### src/rtl/spi_bridge_sm.sv
// SPI-frame to Avalon-MM master: a header word (rd/wr, fixed-address, start address), then one transfer per word.
// Inputs are registered once; build with ACK_TIMEOUT_EN for a per-request ack timeout with sticky err.
module spi_bridge_sm #(
    parameter int DATA_W      = 32,
    parameter int ADDR_W      = 30,
    parameter int CNT_W       = 7,
    parameter int TIMEOUT_CYC = 255
) (
    input  logic                clock,
    input  logic                nreset,
    input  logic                csn,
    input  logic [CNT_W-1:0]    bit_cnt,
    input  logic [DATA_W-1:0]   data_from_spi,
    input  logic [DATA_W-1:0]   read_data_from_avalon,
    input  logic                ack,
    output logic                read,
    output logic                write,
    output logic [DATA_W/8-1:0] byte_enable,
    output logic [ADDR_W-1:0]   address,
    output logic [DATA_W-1:0]   write_data_to_avalon,
    output logic [DATA_W-1:0]   read_data_to_spi,
    output logic                busy,
    output logic                err,
    output logic [15:0]         xfer_cnt
);
    localparam int BE_W  = DATA_W / 8;
    localparam int LSB_W = $clog2(DATA_W);

    if (TIMEOUT_CYC < 1 || TIMEOUT_CYC > 65535) begin : g_bad_timeout
        $error("spi_bridge_sm: TIMEOUT_CYC must be 1..65535");
    end
    if (CNT_W <= LSB_W || ADDR_W > DATA_W - 2) begin : g_bad_width
        $error("spi_bridge_sm: CNT_W or ADDR_W out of range");
    end

    typedef enum logic [2:0] {
        IDLE, GET_HDR, RD_REQ, RD_SHIFT, WR_WAIT, WR_REQ
    } state_t;

    // A deselected frame holds everything in reset, so csn aborts a request instantly.
    logic frame_rst_n;
    assign frame_rst_n = nreset & ~csn;

    logic              ack_q;
    logic [CNT_W-1:0]  bit_cnt_q, bit_cnt_prev_q;
    logic [DATA_W-1:0] spi_dat_q, avl_dat_q;

    always_ff @(posedge clock or negedge frame_rst_n) begin
        if (!frame_rst_n) begin
            ack_q          <= 1'b0;
            bit_cnt_q      <= '0;
            bit_cnt_prev_q <= '0;
            spi_dat_q      <= '0;
            avl_dat_q      <= '0;
        end else begin
            ack_q          <= ack;
            bit_cnt_q      <= bit_cnt;
            bit_cnt_prev_q <= bit_cnt_q;
            spi_dat_q      <= data_from_spi;
            avl_dat_q      <= read_data_from_avalon;
        end
    end

    logic word_bnd;
    assign word_bnd = (bit_cnt_q != bit_cnt_prev_q) && (bit_cnt_q != '0)
                      && (bit_cnt_q[LSB_W-1:0] == '0);

    logic [DATA_W-1:0] wr_swap;
    always_comb begin
        wr_swap = '0;
        for (int b = 0; b < BE_W; b++) begin
            wr_swap[8*(BE_W-1-b) +: 8] = spi_dat_q[8*b +: 8];
        end
    end

    state_t            state_q, state_d;
    logic [ADDR_W-1:0] addr_q, addr_d, addr_next;
    logic              fixed_q, fixed_d;
    logic [DATA_W-1:0] wdata_q, wdata_d;
    logic [DATA_W-1:0] rdata_q, rdata_d;
    logic [15:0]       xfer_q, xfer_d;
    logic              in_req;
    logic              tmo;

    assign in_req    = (state_q == RD_REQ) || (state_q == WR_REQ);
    assign addr_next = fixed_q ? addr_q : addr_q + ADDR_W'(BE_W);

    always_comb begin
        state_d = state_q;
        addr_d  = addr_q;
        fixed_d = fixed_q;
        wdata_d = wdata_q;
        rdata_d = rdata_q;
        xfer_d  = xfer_q;
        unique case (state_q)
            IDLE: state_d = GET_HDR;
            GET_HDR: begin
                if (word_bnd) begin
                    addr_d  = spi_dat_q[ADDR_W-1:0];
                    fixed_d = spi_dat_q[DATA_W-2];
                    state_d = spi_dat_q[DATA_W-1] ? RD_REQ : WR_WAIT;
                end
            end
            RD_REQ: begin
                if (ack_q) begin
                    rdata_d = avl_dat_q;
                    state_d = RD_SHIFT;
                    if (xfer_q != 16'hFFFF) xfer_d = xfer_q + 16'd1;
                end else if (tmo) begin
                    rdata_d = '1;
                    state_d = RD_SHIFT;
                end
            end
            RD_SHIFT: begin
                if (word_bnd) begin
                    addr_d  = addr_next;
                    state_d = RD_REQ;
                end
            end
            WR_WAIT: begin
                if (word_bnd) begin
                    wdata_d = wr_swap;
                    state_d = WR_REQ;
                end
            end
            WR_REQ: begin
                if (ack_q || tmo) begin
                    addr_d  = addr_next;
                    state_d = WR_WAIT;
                    if (ack_q && xfer_q != 16'hFFFF) xfer_d = xfer_q + 16'd1;
                end
            end
            default: state_d = IDLE;
        endcase
    end

    always_ff @(posedge clock or negedge frame_rst_n) begin
        if (!frame_rst_n) begin
            state_q <= IDLE;
            addr_q  <= '0;
            fixed_q <= 1'b0;
            wdata_q <= '0;
            rdata_q <= '0;
            xfer_q  <= '0;
        end else begin
            state_q <= state_d;
            addr_q  <= addr_d;
            fixed_q <= fixed_d;
            wdata_q <= wdata_d;
            rdata_q <= rdata_d;
            xfer_q  <= xfer_d;
        end
    end

`ifdef ACK_TIMEOUT_EN
    // Counts cycles spent in the current request; restarts at 0 on every entry.
    logic [15:0] tmo_cnt_q, tmo_cnt_d;
    logic        err_q, err_d;

    assign tmo = in_req && !ack_q && (tmo_cnt_q == 16'(TIMEOUT_CYC - 1));

    always_comb begin
        tmo_cnt_d = '0;
        err_d     = err_q | tmo;
        if (in_req && (state_d == state_q)) tmo_cnt_d = tmo_cnt_q + 16'd1;
    end

    always_ff @(posedge clock or negedge frame_rst_n) begin
        if (!frame_rst_n) begin
            tmo_cnt_q <= '0;
            err_q     <= 1'b0;
        end else begin
            tmo_cnt_q <= tmo_cnt_d;
            err_q     <= err_d;
        end
    end

    assign err = err_q;
`else
    assign tmo = 1'b0;
    assign err = 1'b0;
`endif

    assign read                 = (state_q == RD_REQ);
    assign write                = (state_q == WR_REQ);
    assign busy                 = in_req;
    assign byte_enable          = {BE_W{in_req}};
    assign address              = addr_q;
    assign write_data_to_avalon = wdata_q;
    assign read_data_to_spi     = rdata_q;
    assign xfer_cnt             = xfer_q;
endmodule

### config.mk
export PLATFORM = asap7
export DESIGN_NAME = spi_bridge_sm
export DESIGN_NICKNAME = d
export VERILOG_FILES = /design/src/rtl/spi_bridge_sm.sv
export SDC_FILE = /design/constraint.sdc
export NUM_CORES = 1
export LEC_CHECK = 0
export ABC_CLOCK_PERIOD_IN_PS = 242
export BUFFER_PORTS_ARGS = -buffer_cell BUFx4_ASAP7_75t_R
export CAP_MARGIN = 5
export CORE_UTILIZATION = 38
export CORNER = BC
export CTS_CLUSTER_SIZE = 12
export DETAILED_ROUTE_END_ITERATION = 16
export PLACE_DENSITY = 0.56
export SETUP_SLACK_MARGIN = 5.0
export SLEW_MARGIN = 5
export SYNTH_ARGS = -nofsm -noshare
export SYNTH_HDL_FRONTEND = slang
export SYNTH_SLANG_ARGS = --single-unit
### constraint.sdc
# times in ps, capacitances in fF
create_clock -name clock -period 242 [get_ports clock]
set_input_delay 36.3 -clock clock [delete_from_list [all_inputs] [get_ports clock]]
set_output_delay 36.3 -clock clock [all_outputs]
set_load 1 [all_outputs]
# After elaboration in Yosys (flattened, before gate mapping)
# Cells that the tools add are included.
dict set report classes {
  addsub 2
  eq_ne 14
  mux 18
  bitwise 2
  n_reduce_logical 15
}
# cell n
set op_table {}
lappend op_table {{30-bit 2-to-1 mux} 4}
lappend op_table {{30-bit case mux with 3 select lines} 1}
lappend op_table {{16-bit 2-to-1 mux} 4}
lappend op_table {{32-bit 2-to-1 mux} 1}
lappend op_table {{16-bit case mux with 2 select lines} 1}
lappend op_table {{30-bit by 3-bit adder with 30-bit output, second input constant} 1}
lappend op_table {{3-bit 2-to-1 mux} 6}
lappend op_table {{3-bit case mux with 6 select lines} 1}
lappend op_table {{16-bit by 1-bit adder with 16-bit output, second input constant} 1}
lappend op_table {{16-bit != test, second input constant} 1}
lappend op_table {{5-bit AND reduction} 2}
lappend op_table {{2-bit by 1-bit != test with 1-bit output, second input constant} 4}
lappend op_table {{7-bit != test} 1}
lappend op_table {{7-bit nonzero test} 1}
lappend op_table {{3-bit by 2-bit == test with 1-bit output, second input constant} 2}
lappend op_table {{3-bit == test, second input constant} 2}
lappend op_table {{2-bit != test, second input constant} 3}
lappend op_table {{2-bit AND reduction} 3}
lappend op_table {{5-bit zero test} 1}
lappend op_table {{4-bit AND reduction} 1}
lappend op_table {{3-bit by 1-bit == test with 1-bit output, second input constant} 1}
lappend op_table {{1-bit logical AND} 3}
lappend op_table {{3-bit zero test} 1}
lappend op_table {{3-bit nonzero test} 1}
lappend op_table {{4 further kinds} 4}
dict set report word_totals {
  register_bits 193
  in_bits 75
  output_inout_bits 118
  elab_cells 62
}

# Longest topological paths before layout
# Gate-level depths: netlist of the first run.
dict set report depth {
  word_depth 5
  mapped_depth 9
  depth_no_buf 6
}

# Least setup slack after synthesis of the first run
# No wires, ideal clock.
dict set report synth_timing {
  kind {reg-to-reg}
  from {reg bit_cnt_q[0]}
  to {reg addr_q[17] (netlist: address[17])}
  setup_ps 15.4
  arrival_ps 217.4
  t_required_ps 226.6
  path_slack_ps 9.3
  stages_incl_launch_ff 9
  n_path_buf 2
  synth_period_minus_slack_ps 232.7
  path_cell_list {DFFASRHQNx1 > XOR2x2 > OR5x1 > OR3x1 > AOI22x1 > BUFx3 > NOR2x2 > BUFx4f > AOI22x1}
}
dict set report synth_between {
  elab_chain_cells 5
  elab_cells_between_ends 8
  classes_between {eq/ne: 3; reduce/logical: 5}
}
# item line
set synth_rtl {}
lappend synth_rtl {{start: declaration} 45} ;# logic [CNT_W-1:0] bit_cnt_q, bit_cnt_prev_q;
lappend synth_rtl {{start signal: assignment} 57} ;# bit_cnt_q <= bit_cnt;
lappend synth_rtl {{7-bit != test or 7-bit nonzero test (tied branches)} 65} ;# assign word_bnd = (bit_cnt_q != bit_cnt_prev_q) && (bit_cnt_q != '0)
lappend synth_rtl {{1-bit logical AND} 65}
lappend synth_rtl {{1-bit logical AND (*)} 66} ;# && (bit_cnt_q[LSB_W-1:0] == '0);
lappend synth_rtl {{2-bit != test (no source line)} --}
lappend synth_rtl {{4-bit AND reduction (no source line) (*)} --}
lappend synth_rtl {{end signal: assignment} 147} ;# addr_q <= addr_d;
lappend synth_rtl {{end: declaration} 77} ;# logic [ADDR_W-1:0] addr_q, addr_d, addr_next;
# Every way passes the cells marked *; elsewhere a longest branch is shown, timed or not.
# A chain may end at the register's enable or synchronous reset.

# Worst setup path after layout of the first run
dict set report layout_timing {
  from {reg state_q[1]}
  to {out byte_enable[2]}
}
dict set report layout_between {
  elab_chain_cells 2
  elab_cells_between_ends 3
  classes_between {eq/ne: 2; reduce/logical: 1}
}
# item line
set layout_rtl {}
lappend layout_rtl {{start: declaration} 76} ;# state_t state_q, state_d;
lappend layout_rtl {{start signal: assignment} 146} ;# state_q <= state_d;
lappend layout_rtl {{3-bit by 2-bit == test with 1-bit output or 3-bit == test (tied branches)} 85} ;# assign in_req = (state_q == RD_REQ) || (state_q == WR_REQ);
lappend layout_rtl {{1-bit logical OR (*)} 85}
lappend layout_rtl {{end: declaration} 18} ;# output logic [DATA_W/8-1:0] byte_enable,
# Marked as above.

==> impl_metrics.py, run 1 <==
metrics = {
    "worst_setup_path": {
        "path_class": "reg2out",
        "critPathLaunchType": "register",
        "required_ps": 206,
        "timing.rr.start": "bit_cnt_q[1]$_DFF_PN0_",
        "endpoint": "byte_enable[2]",
        "path_max_fanout": 6,
        "r2r-end": "address[1]$_DFFE_PN0P_",
        "worst-r2r-setup-slack_ps": 10,
        "r2r_cells": 7,
        "end_kind": "output port",
        "arrival_ps": 213,
        "worstSetupStartpoint": "state_q[1]$_DFFE_PN0P_",
    },
    "die": {
        "num_io_pins": 193,
        "die_y_um": 19.9,
        "dieArea_sq_um": 396,
        "die_x_um": 19.9,
        "start_util": 0.383,
        "row_count": 66,
        "core_area_sq_um": 319,
    },
    "yosys": {
        "synth_top_area_share": 0.600,
        "netlist_top_cells_count": "DFFASRHQNx1 (193), INVx1 (136), OA21x2 (64), OR3x1 (50), NAND2x1 (42)",
        "yosysMostFrequentCell": "DFFASRHQNx1",
        "ys_seq_area_frac": 0.600,
        "synthTopCellsByArea": "DFFASRHQNx1 (60%), OA21x2 (5.4%), INVx1 (4.9%)",
        "synthSimpleGateAreaFrac": 0.142,
        "synth_compound_area_frac": 0.154,
        "synth_comb_area_leader": "compound AO/OA/AOI/OAI gates",
        "synth-adder-area-share": 0,
        "synthXorXnorAreaFrac": 0.0226,
        "synth_top_area_cell": "DFFASRHQNx1",
        "syn_inst": 753,
        "synth_cell_types": 36,
        "ys_ff_latch": 193,
        "ys.flop_type": "DFFASRHQNx1",
        "ys_warn_count": 1,
        "avgSynthCellArea_sq_um": 0.162,
        "netlist_area_sq_um": 122,
        "synthArstFlopShare": 1.00,
    },
    "placed_design": {
        "gp_congestion": 0.540,
        "place_area_sq_um": 155,
        "hpwlAfterDp_um": 1930,
        "numPortBuffers": 191,
        "place_inst": 1271,
        "place_ws_ps": 7.05,
    },
    "sta": {
        "timing.final.crit_share": 1.03,
        "clock.fmax_ghz": 4.01,
        "clock_skew_ps": 5.05,
        "setup_tns_ps": -37.1,
        "rsz0062_at_grt": "yes",
        "maxSlewHeadroom": 0.732,
        "slew_violations": 0,
        "finalSetupViolations": 6,
        "setup_ws_ps": -7.42,
        "whs_ps": 3.36,
        "worst_pin_slew_ps": 85.7,
        "post-route-min-period_ps": 249,
        "hold_violations": 0,
    },
    "outcome": {
        "violations": "negative setup slack",
        "status": "finished, violations left",
    },
    "final_layout": {
        "antenna_cells": 0,
        "layout.cells.non_filler": 1531,
        "final_area_sq_um": 178,
        "drive_gt1_frac": 0.431,
        "area_growth_pct": 46.2,
        "fin_nets": 1461,
        "n_fill_cell": 1757,
    },
    "clocking": {
        "clock_latency_ps": 66,
        "cts.sinks": 193,
        "cts-root-buf": "BUFx4",
        "cts_tree": "done",
        "cts_max_level": 4,
        "cts.path.max_buffers": 2,
        "numCtsBuffers": 17,
        "clk_pin_slew_worst_paths_ps": 17,
    },
    "route": {
        "viasPerCell": 5.94,
        "routedWlPerCell_um": 1.77,
        "wl_um": 2710,
        "drt_drc_violations_left": 0,
        "drtIter0Drc": 181,
        "ant_nets": 0,
        "route.vias.total": 9093,
        "drtPass1Iterations": 3,
    },
    "global_route": {
        "grt_pass1_wl_um": 4360,
        "grt_pass1_vias": 8790,
        "grt_max_degree": 44,
        "grt-ovfl-total": 0,
        "grt_use_total": 0.0870,
    },
    "run": {
        "cap_violations": 0,
    },
    "pwr": {
        "ir_worst_vdd_uv": 7440,
        "p_leak_nw": 87.7,
        "powerDensity_mw_per_mm2": 23500,
    },
    "min_path": {
        "worstHoldPathType": "in2async",
    },
}
==> worst max-delay path, cell delays in order, from the launching register on <==
cell and delay (ps):
DFFASRHQNx1 56, INVx1 13, OR3x1 27, BUFx3 19, NAND2x2 14, BUFx4f 16
==> logic make-up (layout without fill, tap and decap cells) <==
family,after synthesis,count (layout)
AOI/OAI and AO/OA,169,169
DFF,193,193
xor gates and xnor gates,17,17
buffers and inverters,183,637
and+or+nand+nor,189,189
other,2,194
==> timing repair <==
| item | in CTS | in global routing |
|---|---|---|
| setup buffers | 7 | 4 |
| resized for setup | 8 | 3 |
| pin swaps | 2 | 2 |
| setup endpoints to repair | 12 | 26 |
| hold endpoints to repair | 102 | 0 |
| hold buffers | 217 | 0 |
==> worst min path at each step <==
stage,endpoint,slack (ps)
2_1_floorplan,ack_q$_DFF_PN0_,26
5_1_grt,xfer_cnt[3]$_DFFE_PN0P_,0.7
3_5_place_dp,bit_cnt_prev_q[2]$_DFF_PN0_,38
3_3_place_gp,bit_cnt_prev_q[2]$_DFF_PN0_,38
6_report,xfer_cnt[14]$_DFFE_PN0P_,3
4_1_cts,xfer_cnt[14]$_DFFE_PN0P_,2
==> flip-flops by register name (all words and copies together), names as in the netlist <==
name / count
ack_q: 1
address: 30
avl_dat_q: 32
bit_cnt_prev_q: 7
bit_cnt_q: 7
fixed_q: 1
read_data_to_spi: 32
spi_dat_q: 32
state_q: 3
write_data_to_avalon: 32
xfer_cnt: 16
==> report_power, final <==
part	total [mW]	internal [mW]	switching, mW
clock	1.03	0.543	0.484
combinational	1.83	0.996	0.831
sequential	1.33	1.20	0.135
total	4.18	2.73	1.45
==> stage by stage <==
| stage | utilization | power (mW) |
|---|---|---|
| after global routing | 0.559 | 4.33 |
| after detailed placement | 0.486 | 3.07 |
| final | 0.559 | 4.18 |
| after CTS | 0.558 | 4.20 |
| after floorplan | - | 2.49 |
| after global placement | 0.486 | 3.06 |
==> layout make-up <==
class	instances	area [sq um]	area share
Sequential cell	193	73.2	0.411
Timing Repair Buffer	468	41.2	0.231
Multi-Input combinational cell	375	39.2	0.220
Tie cell	194	8.49	0.0476
Inverter	137	6.01	0.0337
Clock buffer	22	4.42	0.0248
Tap cell	132	3.85	0.0216
Clock inverter	10	1.87	0.0105
==> metal layers <==
layer	vias up	track usage	wire, um
M7	-	0	0
M6	0	0	0
M5	0	0.0278	101
M4	104	0.0346	267
M3	456	0.172	1310
M2	5026	0.195	1030
M1	3507	-	-
==> layout by cell type, fill, tap and decap left out, types with 28 or more instances in the layout <==
cell type | Yosys | routed
OR3x1 | 50 | 50
OA21x2 | 64 | 64
BUFx2 | 37 | 217
DFFASRHQNx1 | 193 | 193
AOI21x1 | 33 | 33
TIEHIx1 | 1 | 193
INVx1 | 136 | 136
BUFx4 | 0 | 187
NAND2x1 | 42 | 40
AND3x1 | 37 | 37
BUFx3 | 3 | 50
AO21x1 | 28 | 28
Note: power is estimated with default switching activity, not from simulation.
==> run 2: changes to the inputs <==
--- a/config.mk
+++ b/config.mk
@@ -5,6 +5,7 @@
 export SDC_FILE = /design/constraint.sdc
 export NUM_CORES = 1
 export LEC_CHECK = 0
+export ABC_AREA = 1
 export ABC_CLOCK_PERIOD_IN_PS = 242
 export BUFFER_PORTS_ARGS = -buffer_cell BUFx4_ASAP7_75t_R
 export CAP_MARGIN = 5
@@ -14,7 +15,7 @@
 export DETAILED_ROUTE_END_ITERATION = 16
 export PLACE_DENSITY = 0.56
 export SETUP_SLACK_MARGIN = 5.0
-export SLEW_MARGIN = 5
+export SLEW_MARGIN = 20
 export SYNTH_ARGS = -nofsm -noshare
 export SYNTH_HDL_FRONTEND = slang
 export SYNTH_SLANG_ARGS = --single-unit
==> run 2 against run 1 <==
The flow now finishes without violations. Die area increased by 8.5%. Cell area up 6.2%. Combinational power rose by 21%. Critical path type unchanged. Largest power group unchanged.
==> impl_metrics.py, run 2 <==
metrics = {
    "outcome": {
        "status": "finished, final reports clean",
    },
    "worst_setup_path": {
        "path_class": "reg2out",
        "required_ps": 206,
        "path_max_fanout": 7,
        "end_kind": "output port",
        "arrival_ps": 199,
        "critPathLaunchType": "register",
    },
    "final_layout": {
        "layout.cells.non_filler": 1643,
        "area_growth_pct": 41.9,
        "n_fill_cell": 1895,
        "antenna_cells": 0,
        "final_common_cell": "BUFx2",
        "multi_input_area_sq_um": 51.1,
        "layout_common_cells": "BUFx2 (219), DFFASRHQNx1 (193), TIEHIx1 (193)",
        "fin_util": 0.544,
        "drive_gt1_frac": 0.371,
        "final_area_sq_um": 189,
        "regArea_sq_um": 73.2,
        "fin_nets": 1567,
    },
    "clocking": {
        "cts.path.max_buffers": 2,
        "clock_latency_ps": 67,
        "numCtsBuffers": 17,
        "cts_max_level": 4,
        "clk_pin_slew_worst_paths_ps": 17,
        "cts.sinks": 193,
        "cts-root-buf": "BUFx4",
        "cts_tree": "done",
    },
    "sta": {
        "maxSlewHeadroom": 0.587,
        "hold_violations": 0,
        "rsz0062_at_grt": "yes",
        "slew_violations": 0,
        "worst_pin_slew_ps": 132,
        "whs_ps": 3.18,
        "clock.fmax_ghz": 4.25,
        "setup_ws_ps": 6.51,
        "post-route-min-period_ps": 235,
        "setup_tns_ps": 0,
        "timing.final.crit_share": 0.973,
        "finalSetupViolations": 0,
        "clock_skew_ps": 5.64,
    },
    "route": {
        "viasPerCell": 5.76,
        "routedWlPerCell_um": 1.71,
        "drtIter0Drc": 172,
        "route.vias.total": 9456,
        "drtPass1Iterations": 3,
        "drt_drc_violations_left": 0,
        "ant_nets": 0,
        "wl_um": 2810,
    },
    "die": {
        "core_area_sq_um": 348,
        "num_io_pins": 193,
        "die_x_um": 20.7,
        "dieArea_sq_um": 430,
        "start_util": 0.383,
        "die_y_um": 20.7,
        "row_count": 69,
    },
    "global_route": {
        "grt_pass1_vias": 9410,
        "grt_pass1_wl_um": 4600,
        "grt_use_total": 0.0830,
        "grt_max_degree": 58,
        "grt-ovfl-total": 0,
    },
    "yosys": {
        "ys_warn_count": 1,
        "avgSynthCellArea_sq_um": 0.153,
        "synthArstFlopShare": 1.00,
        "synth_top_area_share": 0.549,
        "ys_seq_area_frac": 0.549,
        "synthTopCellsByArea": "DFFASRHQNx1 (55%), NOR2x1 (10%), AO21x1 (5.5%)",
        "synth_top_area_cell": "DFFASRHQNx1",
        "netlist_top_cells_count": "DFFASRHQNx1 (193), NOR2x1 (154), INVx1 (133), AO21x1 (84), NAND2x1 (81)",
        "yosysMostFrequentCell": "DFFASRHQNx1",
        "netlist_area_sq_um": 133,
        "synth_cell_types": 29,
        "ys.flop_type": "DFFASRHQNx1",
        "syn_inst": 869,
        "ys_ff_latch": 193,
    },
    "pwr": {
        "powerDensity_mw_per_mm2": 25200,
        "finalPower_mw": 4.77,
        "ir_worst_vdd_uv": 7760,
        "p_leak_nw": 90.5,
    },
    "run": {
        "cap_violations": 0,
    },
    "placed_design": {
        "place_area_sq_um": 165,
        "gp_congestion": 0.544,
        "place_ws_ps": 24.2,
        "numPortBuffers": 191,
        "hpwlAfterDp_um": 2030,
        "place_inst": 1386,
    },
    "min_path": {
        "worstHoldPathType": "in2async",
    },
}
==> run 2: cell types whose count changed after synthesis, sizes merged, moves of 28 or more <==
cell   change
NOR2     +143
AO21      +56
OR3       -49
OAI21     +32
OA21      -55
NAND2     +44
AND3      -28
==> run 2: worst paths after layout <==
check / start / end / slack (ps) / cells after the start
setup / recovery: state_q[0]$_DFFE_PN0P_ / byte_enable[3] / 7 / 6
hold / removal: nreset / state_q[1]$_DFFE_PN0P_ / 3 / 4
setup reg to reg: state_q[0]$_DFFE_PN0P_ / address[23]$_DFFE_PN0P_ / 20 / 10
hold reg to reg: bit_cnt_q[4]$_DFF_PN0_ / bit_cnt_prev_q[4]$_DFF_PN0_ / 39 / 1
max in group asynchronous: csn / address[10]$_DFFE_PN0P_ / 165 / 5
min in group clock: data_from_spi[0] / spi_dat_q[0]$_DFF_PN0_ / 9 / 4
==> run 2: where the power goes <==
part,internal [mW],leakage (nW),switching (mW),total (mW)
clock,0.490,4.91,0.523,1.01
sequential,1.32,20.4,0.219,1.54
combinational,1.10,65.2,1.11,2.21
==> run 2: layer usage <==
metal / track usage / routed length (um) / share of wire / vias up
M5: 0.0242 / 89 / 0.032 / 0
M3: 0.170 / 1400 / 0.50 / 420
M7: 0 / 0 / 0 / -
M1: - / - / - / 3708
M4: 0.0335 / 247 / 0.088 / 107
M6: 0 / 0 / 0 / 0
M2: 0.179 / 1070 / 0.38 / 5221
==> run 2: timing repair <==
action,4_1_cts,5_1_grt
pin swaps,2,2
hold buffers,219,0
hold endpoints to repair,77,0
setup buffers,5,1
resized for setup,7,5
endpoints found under the setup margin,6,6
==> run 2: kinds of logic after synthesis <==
family,count (synthesis),synth area share
other,2,0.000656
buffers and inverters,169,0.0684
XOR/XNOR,35,0.0421
AND/OR/NAND/NOR,301,0.211
flip-flops,193,0.549
AO/OA/AOI/OAI,169,0.129
==> run 2: cell type report <==
| class | instances | share of cell area |
|---|---|---|
| Multi-Input combinational cell | 505 | 0.270 |
| Tie cell | 194 | 0.0448 |
| Inverter | 137 | 0.0321 |
| Tap cell | 138 | 0.0213 |
| Clock buffer | 19 | 0.0200 |
| Sequential cell | 193 | 0.387 |
| Timing Repair Buffer | 444 | 0.208 |
| Clock inverter | 13 | 0.0169 |
==> run 2: worst max-delay path: stages (launching register included) <==
cell	delay, ps
DFFASRHQNx1	43
BUFx3	21
NOR2x1	12
NAND2x1	10
NAND2x1	14
BUFx6f	17
BUFx6f	13
==> run 3: changes to the inputs <==
--- a/config.mk
+++ b/config.mk
@@ -13,7 +13,6 @@
 export CORNER = BC
 export CTS_CLUSTER_SIZE = 12
 export DETAILED_ROUTE_END_ITERATION = 16
-export PLACE_DENSITY = 0.56
 export SETUP_SLACK_MARGIN = 5.0
 export SLEW_MARGIN = 20
 export SYNTH_ARGS = -nofsm -noshare
==> run 3 against run 2 <==
Non-clock buffer count increased by 8. Register-to-register slack lost 3 ps. Die area did not move. Critical path type unchanged. Critical endpoint unchanged.
==> impl_metrics.py, run 3 (synthesized netlist as in run 2, its figures left out) <==
metrics = {
    "final_layout": {
        "layout_common_cells": "BUFx2 (219), DFFASRHQNx1 (193), TIEHIx1 (193)",
        "final_common_cell": "BUFx2",
        "final_area_sq_um": 191,
        "antenna_cells": 0,
        "fin_nets": 1575,
        "drive_gt1_frac": 0.380,
        "area_growth_pct": 43.2,
        "n_fill_cell": 1812,
    },
    "placed_design": {
        "gp_congestion": 0.547,
        "numPortBuffers": 191,
        "hpwlAfterDp_um": 2040,
        "place_area_sq_um": 166,
    },
    "sta": {
        "slew_violations": 0,
        "clock.fmax_ghz": 4.33,
        "whs_ps": 8.42,
        "post-route-min-period_ps": 231,
        "rsz0062_at_grt": "yes",
        "finalSetupViolations": 0,
        "timing.final.crit_share": 0.954,
        "clock_skew_ps": 4.54,
        "hold_violations": 0,
        "maxSlewHeadroom": 0.546,
        "worst_pin_slew_ps": 145,
        "setup_tns_ps": 0,
    },
    "clocking": {
        "numCtsBuffers": 17,
        "cts_tree": "done",
        "cts-root-buf": "BUFx4",
        "cts.path.max_buffers": 2,
        "clk_pin_slew_worst_paths_ps": 16,
        "cts_max_level": 4,
        "cts.sinks": 193,
        "clock_latency_ps": 66,
    },
    "worst_setup_path": {
        "path_max_fanout": 7,
        "required_ps": 206,
        "path_class": "reg2out",
        "critPathLaunchType": "register",
        "end_kind": "output port",
        "arrival_ps": 195,
    },
    "global_route": {
        "grt_pass1_vias": 9279,
        "grt-ovfl-total": 0,
        "grt_pass1_wl_um": 4530,
        "grt_use_total": 0.0820,
        "grt_max_degree": 59,
    },
    "die": {
        "core_area_sq_um": 348,
        "row_count": 69,
        "die_y_um": 20.7,
        "start_util": 0.383,
        "die_x_um": 20.7,
        "num_io_pins": 193,
        "dieArea_sq_um": 430,
    },
    "pwr": {
        "ir_worst_vdd_uv": 8490,
        "p_leak_nw": 92.2,
        "powerDensity_mw_per_mm2": 25700,
    },
    "route": {
        "wl_m3_um": 1430,
        "top_layer": "M5",
        "routedWlPerCell_um": 1.71,
        "route.vias.total": 9482,
        "wl_m4_um": 281,
        "drtPass1Iterations": 4,
        "viasPerCell": 5.74,
        "wl_um": 2820,
        "ant_nets": 0,
        "wl_m2_um": 1020,
        "drtIter0Drc": 188,
        "drt_drc_violations_left": 0,
    },
    "min_path": {
        "worstHoldPathType": "in2async",
    },
    "outcome": {
        "status": "finished, final reports clean",
    },
    "run": {
        "cap_violations": 0,
    },
}
==> run 3: cell types whose count changed in the layout (fill, tap and decap cells not counted), sizes merged <==
cell,change
BUF,+11
INV,-3
==> run 3: critical path: stages (launching register included) <==
cell,delay [ps]
DFFASRHQNx1,44
BUFx3,22
NOR2x2,11
NAND2x2,8
NAND2x2,11
BUFx6f,16
BUFx4f,14
==> run 3: cell type report <==
type	count	area (sq um)	area share
tie	194	8.49	0.0444
timing repair buffer	452	40.3	0.211
clock buffer	22	4.48	0.0234
sequential	193	73.2	0.383
multi-input combinational	505	51.6	0.270
clock inverter	10	2.84	0.0149
tap	138	4.02	0.0211
inverter	137	6.08	0.0318
==> run 3: final timing paths <==
check                           slack [ps]                              endpoint                      start  cells after the start
max in group asynchronous              156  write_data_to_avalon[19]$_DFFE_PN0P_                        csn                      5
worst min-delay path                     8               xfer_cnt[1]$_DFFE_PN0P_                     nreset                      4
min in group clock                       9               avl_dat_q[12]$_DFF_PN0_  read_data_from_avalon[12]                      4
worst max-delay path                    11                        byte_enable[3]     state_q[0]$_DFFE_PN0P_                      6
worst min register to register          39           bit_cnt_prev_q[6]$_DFF_PN0_     bit_cnt_q[6]$_DFF_PN0_                      1
worst max register to register          16                address[8]$_DFFE_PN0P_     state_q[2]$_DFFE_PN0P_                      9
==> run 3: what timing repair did <==
action,4_1_cts,5_1_grt
setup buffers,5,6
hold buffers,219,0
gates resized for setup,1,20
pin swaps,2,2
setup endpoints to repair,6,15
endpoints found under the hold margin,83,0
==> run 3: metal layers <==
| metal | GRT usage | vias up |
|---|---|---|
| M1 | - | 3724 |
| M2 | 0.172 | 5197 |
| M3 | 0.168 | 452 |
| M4 | 0.0400 | 109 |
| M5 | 0.0223 | 0 |
| M6 | 0 | 0 |
| M7 | 0 | - |
==> run 3: per-stage QoR <==
step	utilization	std cells	total power, mW	setup slack (ps)
after floorplan	-	1061	3.05	20.1
after global placement	0.476	1389	3.67	19.4
after detailed placement	0.476	1389	3.68	17.5
after CTS	0.545	1645	4.85	1.16
after global routing	0.549	1651	5.09	0.273
final	0.549	1651	4.90	11.1
==> run 3: report_power, final <==
part / leakage (nW) / total (mW) / internal, mW / switching [mW]
sequential: 20.4 / 1.54 / 1.32 / 0.216
clock: 5.27 / 1.06 / 0.560 / 0.500
combinational: 66.6 / 2.31 / 1.15 / 1.16
total: 92.2 / 4.90 / 3.03 / 1.87
